**src/rtl/spi_bridge_if.sv**
```systemverilog
// SPI pins plus the byte-level decoder handshake carried by spi_bridge.
// slave = bridge side, master = SPI master / decoder side.
interface spi_bridge_if;
   logic       sclk;
   logic       cs_n;
   logic       mosi;
   logic       miso;
   logic       byte_sync;
   logic [7:0] data_in;
   logic [7:0] data_out;
   logic       busy;
   logic       frame_err;

   modport slave (
      input  sclk, cs_n, mosi, data_out,
      output miso, byte_sync, data_in, busy, frame_err
   );

   modport master (
      output sclk, cs_n, mosi, data_out,
      input  miso, byte_sync, data_in, busy, frame_err
   );
endinterface

```
**src/rtl/spi_bridge.sv**
```systemverilog
// SPI mode-0 slave, MSB first, oversampled in the clk domain. Delivers received bytes
// to the decoder with a byte_sync strobe and shifts the decoder's data_out onto miso.
module spi_bridge #(
   parameter int   SYNC_STAGES = 2,
   parameter logic IDLE_MISO   = 1'b0
) (
   input logic        clk,
   input logic        rst,
   spi_bridge_if.slave bus
);

   typedef enum logic {IDLE, ACTIVE} state_e;

   state_e                 state_q, state_d;
   logic [SYNC_STAGES-1:0] sclk_sync_q, sclk_sync_d;
   logic [SYNC_STAGES-1:0] cs_sync_q, cs_sync_d;
   logic [SYNC_STAGES-1:0] mosi_sync_q, mosi_sync_d;
   logic                   sclk_prev_q, sclk_prev_d;
   logic [7:0]             rx_sr_q, rx_sr_d;
   logic [7:0]             tx_sr_q, tx_sr_d;
   logic [7:0]             data_in_q, data_in_d;
   logic [2:0]             bit_cnt_q, bit_cnt_d;
   logic                   byte_sync_q, byte_sync_d;
   logic                   reload_q, reload_d;
   logic                   busy_q, busy_d;
   logic                   frame_err_q, frame_err_d;

   logic sclk_s, cs_s, mosi_s, rise, fall;

   assign sclk_s = sclk_sync_q[SYNC_STAGES-1];
   assign cs_s   = cs_sync_q[SYNC_STAGES-1];
   assign mosi_s = mosi_sync_q[SYNC_STAGES-1];
   assign rise   = sclk_s & ~sclk_prev_q;
   assign fall   = ~sclk_s & sclk_prev_q;

   always_comb begin
      sclk_sync_d = {sclk_sync_q[SYNC_STAGES-2:0], bus.sclk};
      cs_sync_d   = {cs_sync_q[SYNC_STAGES-2:0], bus.cs_n};
      mosi_sync_d = {mosi_sync_q[SYNC_STAGES-2:0], bus.mosi};
      sclk_prev_d = sclk_s;
   end

   always_comb begin
      state_d     = state_q;
      rx_sr_d     = rx_sr_q;
      tx_sr_d     = tx_sr_q;
      data_in_d   = data_in_q;
      bit_cnt_d   = bit_cnt_q;
      busy_d      = busy_q;
      byte_sync_d = 1'b0;
      frame_err_d = 1'b0;
      // data_out is re-sampled one cycle after byte_sync so a decoder reacting to the strobe is seen
      reload_d    = byte_sync_q;
      case (state_q)
         IDLE: begin
            if (!cs_s) begin
               state_d   = ACTIVE;
               tx_sr_d   = bus.data_out;
               bit_cnt_d = 3'd0;
               busy_d    = 1'b1;
            end
         end
         ACTIVE: begin
            if (cs_s) begin
               // release dominates any coincident sclk edge
               state_d     = IDLE;
               busy_d      = 1'b0;
               frame_err_d = (bit_cnt_q != 3'd0);
               rx_sr_d     = 8'd0;
               bit_cnt_d   = 3'd0;
            end else begin
               if (rise) begin
                  rx_sr_d   = {rx_sr_q[6:0], mosi_s};
                  bit_cnt_d = bit_cnt_q + 3'd1;
                  if (bit_cnt_q == 3'd7) begin
                     data_in_d   = {rx_sr_q[6:0], mosi_s};
                     byte_sync_d = 1'b1;
                  end
               end
               if (reload_q)
                  tx_sr_d = bus.data_out;
               else if (fall && bit_cnt_q != 3'd0)
                  tx_sr_d = {tx_sr_q[6:0], 1'b0};
            end
         end
         default: state_d = IDLE;
      endcase
   end

   always_ff @(posedge clk or posedge rst) begin
      if (rst) begin
         state_q     <= IDLE;
         sclk_sync_q <= '0;
         cs_sync_q   <= '1;
         mosi_sync_q <= '0;
         sclk_prev_q <= 1'b0;
         rx_sr_q     <= 8'd0;
         tx_sr_q     <= 8'd0;
         data_in_q   <= 8'd0;
         bit_cnt_q   <= 3'd0;
         byte_sync_q <= 1'b0;
         reload_q    <= 1'b0;
         busy_q      <= 1'b0;
         frame_err_q <= 1'b0;
      end else begin
         state_q     <= state_d;
         sclk_sync_q <= sclk_sync_d;
         cs_sync_q   <= cs_sync_d;
         mosi_sync_q <= mosi_sync_d;
         sclk_prev_q <= sclk_prev_d;
         rx_sr_q     <= rx_sr_d;
         tx_sr_q     <= tx_sr_d;
         data_in_q   <= data_in_d;
         bit_cnt_q   <= bit_cnt_d;
         byte_sync_q <= byte_sync_d;
         reload_q    <= reload_d;
         busy_q      <= busy_d;
         frame_err_q <= frame_err_d;
      end
   end

   assign bus.miso      = (state_q == ACTIVE) ? tx_sr_q[7] : IDLE_MISO;
   assign bus.byte_sync = byte_sync_q;
   assign bus.data_in   = data_in_q;
   assign bus.busy      = busy_q;
   assign bus.frame_err = frame_err_q;

endmodule
```
**src/flat_wrapper.sv**
```systemverilog
// flat-port wrapper written by rule: the top's interface ports become plain ports
module spi_bridge_flat 
#(
   parameter int   SYNC_STAGES = 2,
   parameter logic IDLE_MISO   = 1'b0
)
  (clk, rst, bus_sclk, bus_cs_n, bus_mosi, bus_data_out, bus_miso, bus_byte_sync, bus_data_in, bus_busy, bus_frame_err);
  spi_bridge_if bus_i ();
  input logic clk;
  input logic rst;
  input wire logic [$bits(bus_i.sclk)-1:0] bus_sclk;
  input wire logic [$bits(bus_i.cs_n)-1:0] bus_cs_n;
  input wire logic [$bits(bus_i.mosi)-1:0] bus_mosi;
  input wire logic [$bits(bus_i.data_out)-1:0] bus_data_out;
  output wire logic [$bits(bus_i.miso)-1:0] bus_miso;
  output wire logic [$bits(bus_i.byte_sync)-1:0] bus_byte_sync;
  output wire logic [$bits(bus_i.data_in)-1:0] bus_data_in;
  output wire logic [$bits(bus_i.busy)-1:0] bus_busy;
  output wire logic [$bits(bus_i.frame_err)-1:0] bus_frame_err;
  assign bus_i.sclk = bus_sclk;
  assign bus_i.cs_n = bus_cs_n;
  assign bus_i.mosi = bus_mosi;
  assign bus_i.data_out = bus_data_out;
  assign bus_miso = bus_i.miso;
  assign bus_byte_sync = bus_i.byte_sync;
  assign bus_data_in = bus_i.data_in;
  assign bus_busy = bus_i.busy;
  assign bus_frame_err = bus_i.frame_err;
  spi_bridge #(.SYNC_STAGES(SYNC_STAGES), .IDLE_MISO(IDLE_MISO)) u_core (.clk(clk), .rst(rst), .bus(bus_i));
endmodule
```
**config.mk**
```make
export PLATFORM = ihp-sg13g2
export DESIGN_NAME = spi_bridge_flat
export DESIGN_NICKNAME = d
export VERILOG_FILES = /design/src/rtl/spi_bridge_if.sv /design/src/rtl/spi_bridge.sv /design/src/flat_wrapper.sv
export SDC_FILE = /design/constraint.sdc
export NUM_CORES = 1
export LEC_CHECK = 0
export ABC_CLOCK_PERIOD_IN_PS = 2960
export BUFFER_PORTS_ARGS = -buffer_cell sg13g2_buf_2
export CAP_MARGIN = 10
export CORE_MARGIN = 24
export CORE_UTILIZATION = 59
export DETAILED_ROUTE_END_ITERATION = 16
export PLACE_DENSITY = 0.86
export SKIP_LAST_GASP = 1
export SYNTH_ARGS = -nofsm -noshare
export SYNTH_HDL_FRONTEND = slang
export SYNTH_SLANG_ARGS = --single-unit
```
**constraint.sdc**
```tcl
create_clock -name clk -period 2.96 [get_ports clk]
set_input_delay 0.296 -clock clk [delete_from_list [all_inputs] [get_ports clk]]
set_output_delay 0.296 -clock clk [all_outputs]
set_load 0.02 [all_outputs]
```
==> impl_metrics.toml, run 1 <==
[synth]
synthSimpleGateAreaFrac_pct = 10.40
synth-xor-area-share_pct = 1.551
avgSynthCellArea_um2 = 20.96
synth-compound-area-share_pct = 12.00
syn-num-nets = 147
synthCells = 134
yosys_register_bits = 38
ys_seq_area_share_pct = 66.29
synth_comb_area_leader = "compound AO/OA/AOI/OAI gates"
yosys.cell_types.count = 23
netlist_area_mm2 = 0.002809
muxShareOfSynthArea_pct = 5.169
ys_warn_count = 1

[place]
io_buffers = 24
hpwl_um = 3748
globalplace.congestion = 0.4990
placed_area_mm2 = 0.003045
dp_cells = 163

[routing]
num_vias = 1116
drc = 0
dr.pass1.iters = 4
wire_per_inst_um = 27.20
drt_wl_total_um = 4733
drt-initial-drc-count = 98
ant_nets = 0
avgViaCountPerCell = 6.414

[global_route]
grt_pass1_wl_um = 7459
grt_max_degree = 9
grt-ovfl-total = 0
grt_pass1_vias = 1110
grt_use_total_pct = 5.053
antenna_found_initial = 0

[cts]
cts_setup_buffers = 0
cts.sinks = 38
cts-root-buf = "buf_2"
post_cts_resized = 0
path_clk_slew_ns = 0.06
cts_tree = "built"
cts_buffers = 9
ctsHoldBuffers = 0
clock_path_buffers = 2
htree_levels = 3
clk_latency_ns = 0.24

[timing]
max_freq_mhz = 778.2
setup-violations-final = 0
min_period_ns = 1.285
relSlewSlack_pct = 88.43
fin_tns_setup_ns = 0
report.final.hold_viol_count = 0
rsz0062_at_grt = "no"
worstMarginPinSlew_ns = 0.2900
slew_violations = 0
period_share_pct = 43.41
fin_skew_ns = 0.007788
drv_fanout = 0
whs_ns = 0.1459

[power_and_ir_drop]
p_seq_share_pct = 77.2
power_switching_uw = 143.0
p_per_area_mw_per_mm2 = 298.4
p_int_uw = 793.0
peakVddDrop_v = 0.001482
leakagePower_uw = 0.09651
total_power_uw = 936.0
swShare_pct = 15.27
pwr-share-comb_pct = 5.2
p_clk_share_pct = 17.6

[die]
core_area_mm2 = 0.004411
tap_cells = 0
dieArea_mm2 = 0.01369
die_w_um = 117.0
ioPinCount = 25
die_y_um = 117.0
start_util_pct = 63.68
row_count = 17

[critical_path]
slowest_delay_ns = 0.26
critPathSlowestCell = "buf_1"
crit_path_end_kind = "flop"
crit_chain = "nor2b_2 -> nand3_1 -> nor3_2 -> buf_1 -> mux2_1"
critPathKind = "flop to flop"
start_kind = "flop"
cp_data_arrival_time_ns = 1.40
required_ns = 3.08
path_delay_family = "simple AND/OR/NAND/NOR gates"
crit_fanout = 8
critPathBufInv = 1

[finish]
final-instance-count-excl-fill = 174
final_common_cell = "dfrbpq_1"
area_growth_pct = 11.69
layout.nets = 187
layout-drive-gt1-share_pct = 20.11
antenna_cells = 0
num-fill-cells = 203
final_cell_area_mm2 = 0.003137
mostFrequentLayoutCells = "dfrbpq_1 (38), buf_2 (33), inv_1 (17)"

[flow_run]
max-cap-violations = 0

[worst_hold_path]
worstHoldPathType = "input port to flop"

[run_status]
status = "finished, final reports clean"
## metal layers
metal	routed length (um)	GRT usage, %	vias up
Metal5	0	0	-
Metal4	180	0.1354	0
Metal3	1936	7.174	40
Metal2	2616	13.71	510
Metal1	-	-	566
## final timing paths
check	startpoint	to	slack (ns)	depth (start not counted)
worst max-delay path	u_core.sclk_sync_q[1]	u_core.bus.data_in[7]	1.67	5
worst min-delay path	bus_sclk	u_core.sclk_sync_q[0]	0.15	1
worst max register to register	u_core.sclk_sync_q[1]	u_core.bus.data_in[7]	1.67	5
worst min register to register	u_core.cs_sync_q[0]	u_core.cs_sync_q[1]	0.21	0
max in group asynchronous	rst	u_core.bus.data_in[7]	1.84	5
min in group asynchronous	rst	u_core.sclk_sync_q[0]	0.38	2
## worst register-to-register path: cells and delay by family, from the launching register on
| kind | cells | stage delay, ns |
|---|---|---|
| simple gates | 3 | 0.48 |
| buf+inv | 1 | 0.26 |
| mux | 1 | 0.22 |
| flops | 1 | 0.21 |
## Yosys cell counts (all sizes together)
library cell,n,area share (%)
a21o,1,0.45
a21oi,3,0.97
a22oi,14,5.4
and3,2,0.90
buf,4,1.7
dfrbpq,38,66
inv,15,2.9
mux2,8,5.2
nand2,10,2.6
nand2b,10,3.2
nand3,1,0.32
nand3b,1,0.45
nor2,3,0.78
nor2b,2,0.78
nor3,2,0.90
o21ai,16,5.2
or3,1,0.45
xnor2,2,1.0
xor2,1,0.52
## per-stage QoR
step	setup WS (ns)	util, %
global placement	1.652	69.03
floorplan	1.795	-
detailed placement	1.593	69.03
global route	1.562	71.12
CTS	1.651	71.12
finish	1.675	71.12
## registers in the layout, summed over array words and instances, names as in the netlist
| signal | flops |
|---|---|
| u_core.bus.data_in | 8 |
| u_core.bus.byte_sync | 1 |
| u_core.sclk_sync_q | 2 |
| u_core.reload_q | 1 |
| u_core.cs_sync_q | 2 |
| u_core.tx_sr_q | 8 |
| u_core.bit_cnt_q | 3 |
| u_core.bus.busy | 1 |
| u_core.state_q | 1 |
| u_core.bus.frame_err | 1 |
| u_core.mosi_sync_q | 2 |
| u_core.rx_sr_q | 7 |
| u_core.sclk_prev_q | 1 |
## power by group through the flow
stage          clock network (uW)  logic, uW  registers (uW)
3_3_place_gp                    0       44.3             732
4_1_cts                       167       48.0             722
3_5_place_dp                    0       47.6             733
5_1_grt                       185       53.9             723
2_1_floorplan                   0       30.2             731
6_report                      165       48.4             723
## area by class of cell
cell class                      instances  area, um^2  share of cell area, %
Clock buffer                            9       81.65                  2.603
Timing Repair Buffer                   33       283.0                  9.023
Inverter                               15       81.65                  2.603
Clock inverter                          2       10.89                 0.3470
Sequential cell                        38        1862                  59.34
Multi-Input combinational cell         77       818.3                  26.08
## kinds of logic (layout without fill, tap and decap cells)
logic type	after synthesis	after routing
mux	8	8
buf+inv	19	59
simple gates	32	32
compound gates	34	34
flops	38	38
xor+xnor	3	3
Note: power is estimated with default switching activity, not from simulation.
==> run 2: changes to the inputs <==
- ABC_AREA: not set -> 1
- ABC_CLOCK_PERIOD_IN_PS: 2960 -> 1300
- CORE_ASPECT_RATIO: not set -> 0.75
- CORE_UTILIZATION: 59 -> 55
- PLACE_DENSITY: 0.86 -> 0.8
- clock period: 2.96 -> 1.3 ns (I/O delays scaled with it)
==> impl_metrics.toml, run 2 <==
[flow_run]
max-cap-violations = 0

[synth]
netlist_area_mm2 = 0.002823
synth.area.top_cells = "dfrbpq_1 (66%), nand2_1 (16%), o21ai_1 (4.8%), nand3_1 (3.5%), inv_1 (3.1%)"
yosys_register_bits = 38
yosysMostFrequentCell = "nand2_1"
synthCells = 163
syn-num-nets = 176
yosys.cell_types.count = 14
ys_top_cells_by_count = "nand2_1 (64), dfrbpq_1 (38), inv_1 (16)"
avgSynthCellArea_um2 = 17.32
ys_warn_count = 1
synth_top_area_share_pct = 65.94
ys_seq_area_share_pct = 65.94
synth_top_cell_by_area = "dfrbpq_1"
yosys_most_used_dff = "dfrbpq_1"

[die]
core_area_mm2 = 0.004681
dieArea_mm2 = 0.01439
tap_cells = 0
die_y_um = 110.0
die_w_um = 130.7
start_util_pct = 60.31
row_count = 15
ioPinCount = 25

[routing]
wl_metal3_um = 2069
drt-initial-drc-count = 71
num_vias = 1196
wire_per_inst_um = 21.74
drt_wl_total_um = 4565
dr.pass1.iters = 4
ant_nets = 0
avgViaCountPerCell = 5.695
dr_wl_metal4_um = 110
drc = 0
metal2_length_um = 2384
routed.top_layer = "Metal4"

[cts]
cts_setup_buffers = 0
post_cts_resized = 0
path_clk_slew_ns = 0.04
cts-root-buf = "buf_4"
cts_buffers = 9
clock_path_buffers = 2
clk_latency_ns = 0.22
cts_tree = "built"
htree_levels = 3
cts.sinks = 38

[timing]
fin_ws_ns = 0.2777
max_freq_mhz = 978.2
drv_fanout = 0
min_period_ns = 1.022
fin_tns_setup_ns = 0
period_share_pct = 78.64
relSlewSlack_pct = 90.92
whs_ns = 0.09418
fin_skew_ns = 0.002389
setup-violations-final = 0
worstMarginPinSlew_ns = 0.2277
report.final.hold_viol_count = 0
slew_violations = 0
rsz0062_at_grt = "no"

[finish]
final_common_cell = "nand2_1"
layout-drive-gt1-share_pct = 18.10
layout.nets = 223
final-instance-count-excl-fill = 210
final_cell_area_mm2 = 0.003290
antenna_cells = 0
area_growth_pct = 16.52
mostFrequentLayoutCells = "nand2_1 (64), dfrbpq_1 (38), buf_2 (24)"
num-fill-cells = 215

[power_and_ir_drop]
leakagePower_uw = 0.1068
peakVddDrop_v = 0.008433
p_per_area_mw_per_mm2 = 726.4

[critical_path]
critPathKind = "flop to flop"
setup.worst_path.start = "u_core.state_q"
required_ns = 1.40
cp_data_arrival_time_ns = 1.13
crit_fanout = 8
r2r_slack_ns = 0.28
crit_path_end_kind = "flop"
start_kind = "flop"
reg2reg_from = "u_core.state_q"

[place]
hpwl_um = 3515
place_ws_ns = 0.3019
dp_cells = 196
placed_area_mm2 = 0.003099
io_buffers = 24
globalplace.congestion = 0.4915

[global_route]
antenna_found_initial = 0
grt_max_degree = 9
grt_use_total_pct = 4.871
grt-ovfl-total = 0
grt_pass1_vias = 1235
grt_pass1_wl_um = 7596

[worst_hold_path]
worstHoldPathType = "input port to flop"
hp-start = "bus_data_out[0]"

[run_status]
status = "finished, final reports clean"
[run 2: changes by cell type in the layout (fill, tap and decap cells not counted), sizes merged, moves of 2 or more]
| cell | change |
|---|---|
| xnor2 | -2 |
| nor2 | +5 |
| nand2 | +56 |
| buf | +2 |
| dlygate4sd3 | +3 |
| nand2b | -9 |
| inv | +2 |
| and3 | -2 |
| a22oi | -14 |
| nor3 | -2 |
| nor2b | -2 |
| mux2 | -8 |
| nand3 | +10 |
[run 2: stage by stage]
step	power [uW]	util, %
2_1_floorplan	1834	-
3_3_place_gp	1887	66.20
3_5_place_dp	1897	66.20
4_1_cts	2400	69.92
5_1_grt	2479	70.27
6_report	2389	70.27
[run 2: kinds of logic after synthesis]
family	count (synthesis)	share of synthesized area, %
compound gates	19	6.105
buf+inv	19	4.113
flops	38	65.94
simple gates	87	23.84
[run 2: area by class of cell]
type	instances	area [um^2]	share of cell area (%)
sequential	38	1862	56.59
multi-input combinational	106	845.5	25.70
timing repair buffer	38	346.6	10.54
clock buffer	9	130.6	3.971
inverter	17	94.35	2.868
clock inverter	2	10.89	0.3309
[run 2: critical path: stages, from the launching register on]
cell and delay [ns]:
dfrbpq_1 0.22, inv_1 0.07, nor2_2 0.11, buf_1 0.14, inv_1 0.12, nand2_1 0.06, nand2_1 0.06, nand3_1 0.05
nand2_1 0.06
[run 2: power by group]
part / switching [uW] / total [uW] / internal [uW]
registers: 35.7 / 1720 / 1680
clock network: 246 / 504 / 258
logic: 101 / 166 / 65.1
total: 382 / 2390 / 2010
[run 2: metal layers]
layer / track usage (%) / vias to the layer above
Metal2: 11.47 / 533
Metal5: 0 / -
Metal3: 8.283 / 26
Metal4: 0.09506 / 0
Metal1: - / 637
[run 2: repair_timing]
action,in CTS,in global routing
hold buffers,2,1
endpoints found under the setup margin,0,0
hold endpoints to repair,2,1
[run 2: path summary, 6_finish.rpt]
kind	cells past startpoint	endpoint
worst max-delay path	8	u_core.tx_sr_q[1]
worst min-delay path	3	u_core.tx_sr_q[0]
worst max register to register	8	u_core.tx_sr_q[1]
worst min register to register	0	u_core.mosi_sync_q[1]
max in group asynchronous	3	u_core.bus.frame_err
min in group asynchronous	2	u_core.sclk_sync_q[0]
==> run 3: changes to the inputs <==
- ABC_CLOCK_PERIOD_IN_PS: 1300 -> 1000
- clock period: 1.3 -> 1 ns (I/O delays scaled with it)
==> impl_metrics.toml, run 3 (synthesis gave the netlist of run 2 again) <==
[power_and_ir_drop]
total_power_uw = 3139
leakagePower_uw = 0.1004
peakVddDrop_v = 0.01073
p_per_area_mw_per_mm2 = 919.8

[cts]
clock_path_buffers = 2
clk_latency_ns = 0.22
htree_levels = 3
cts_buffers = 9
cts_tree = "built"
cts-root-buf = "buf_4"
cts.sinks = 38
path_clk_slew_ns = 0.04

[timing]
report.final.hold_viol_count = 0
fin_ws_ns = 0.09792
whs_ns = 0.05727
setup-violations-final = 0
slew_violations = 0
min_period_ns = 0.9021
period_share_pct = 90.21
max_freq_mhz = 1109
worstMarginPinSlew_ns = 0.2233
drv_fanout = 0
relSlewSlack_pct = 91.09
fin_skew_ns = 0.003020

[finish]
num-fill-cells = 212
register_area_mm2 = 0.001862
fin_util_pct = 72.91
antenna_cells = 0
multiInputGateArea_um2 = 845.5
area_growth_pct = 20.89
layout-drive-gt1-share_pct = 21.76
mostFrequentLayoutCells = "nand2_1 (64), dfrbpq_1 (38), buf_2 (27)"
final-instance-count-excl-fill = 216
final_common_cell = "nand2_1"
layout.nets = 229

[place]
place_ws_ns = 0.07181
globalplace.congestion = 0.4895
dp_cells = 198
io_buffers = 24
hpwl_um = 3610

[critical_path]
cp_data_arrival_time_ns = 0.99
crit_fanout = 5
required_ns = 1.09
critPathKind = "flop to flop"
crit_path_end_kind = "flop"
start_kind = "flop"

[global_route]
grt_use_total_pct = 4.829
grt_pass1_wl_um = 7812
grt_pass1_vias = 1223
antenna_found_initial = 0
grt-ovfl-total = 0
grt_max_degree = 9

[die]
start_util_pct = 60.31
tap_cells = 0
row_count = 15
ioPinCount = 25
core_area_mm2 = 0.004681
die_y_um = 110.0
die_w_um = 130.7
dieArea_mm2 = 0.01439

[routing]
drc = 0
wire_per_inst_um = 21.90
ant_nets = 0
dr.pass1.iters = 4
num_vias = 1216
avgViaCountPerCell = 5.630
drt-initial-drc-count = 51
drt_wl_total_um = 4730

[flow_run]
max-cap-violations = 0

[run_status]
status = "finished, final reports clean"

[worst_hold_path]
worstHoldPathType = "input port to flop"
## run 3: cell types whose count changed in the layout (fill, tap and decap cells not counted), sizes merged
cell / before / now
buf: 44 / 50
## run 3: metrics by stage
step                TNS [ns]  instance area, um^2
floorplan                  0                 2823
finish                     0                 3413
detailed placement         0                 3188
CTS                        0                 3378
global placement           0                 3188
global route        -0.04296                 3413
## run 3: layout make-up
type	instances	area share, %
clock buffers	9	3.828
clock inverters	2	0.3190
inverters	17	2.818
multi-input cells	106	24.77
flip-flops and latches	38	54.55
repair buffers	44	13.72
## run 3: what timing repair did
action / 4_1_cts / 5_1_grt
hold buffers: 3 / 0
setup buffers: 0 / 4
gates resized for setup: 0 / 2
endpoints found under the hold margin: 3 / 0
endpoints found under the setup margin: 0 / 20
## run 3: worst paths after layout
kind	end	cells after the start	slack, ns	start
max	u_core.bus.data_in[5]	5	0.1	u_core.state_q
min	u_core.tx_sr_q[0]	3	0.06	bus_data_out[0]
max reg2reg	u_core.bus.data_in[5]	5	0.1	u_core.state_q
min reg2reg	u_core.sclk_sync_q[1]	0	0.19	u_core.sclk_sync_q[0]
max in group asynchronous	u_core.rx_sr_q[1]	4	0.51	rst
min in group asynchronous	u_core.cs_sync_q[0]	2	0.20	rst
## run 3: critical path, cell delays in order (launching register included)
cell	delay (ns)
dfrbpq_1	0.22
nand3_1	0.16
nor2_2	0.10
nand2_2	0.09
buf_2	0.11
o21ai_1	0.10
## run 3: layer usage
layer   part of all wire (%)  routed length, um  GRT usage [%]  up-vias
Metal1                     -                  -              -      648
Metal2                    55               2609          12.10      535
Metal3                    43               2027          7.724       33
Metal4                   2.0                 93              0        0
Metal5                     0                  0              0        -
## run 3: power by group
part	internal (uW)	switching, uW	total [uW]
combinational	101	134	235
sequential	2190	42.8	2230
clock	335	337	672
total	2630	513	3140
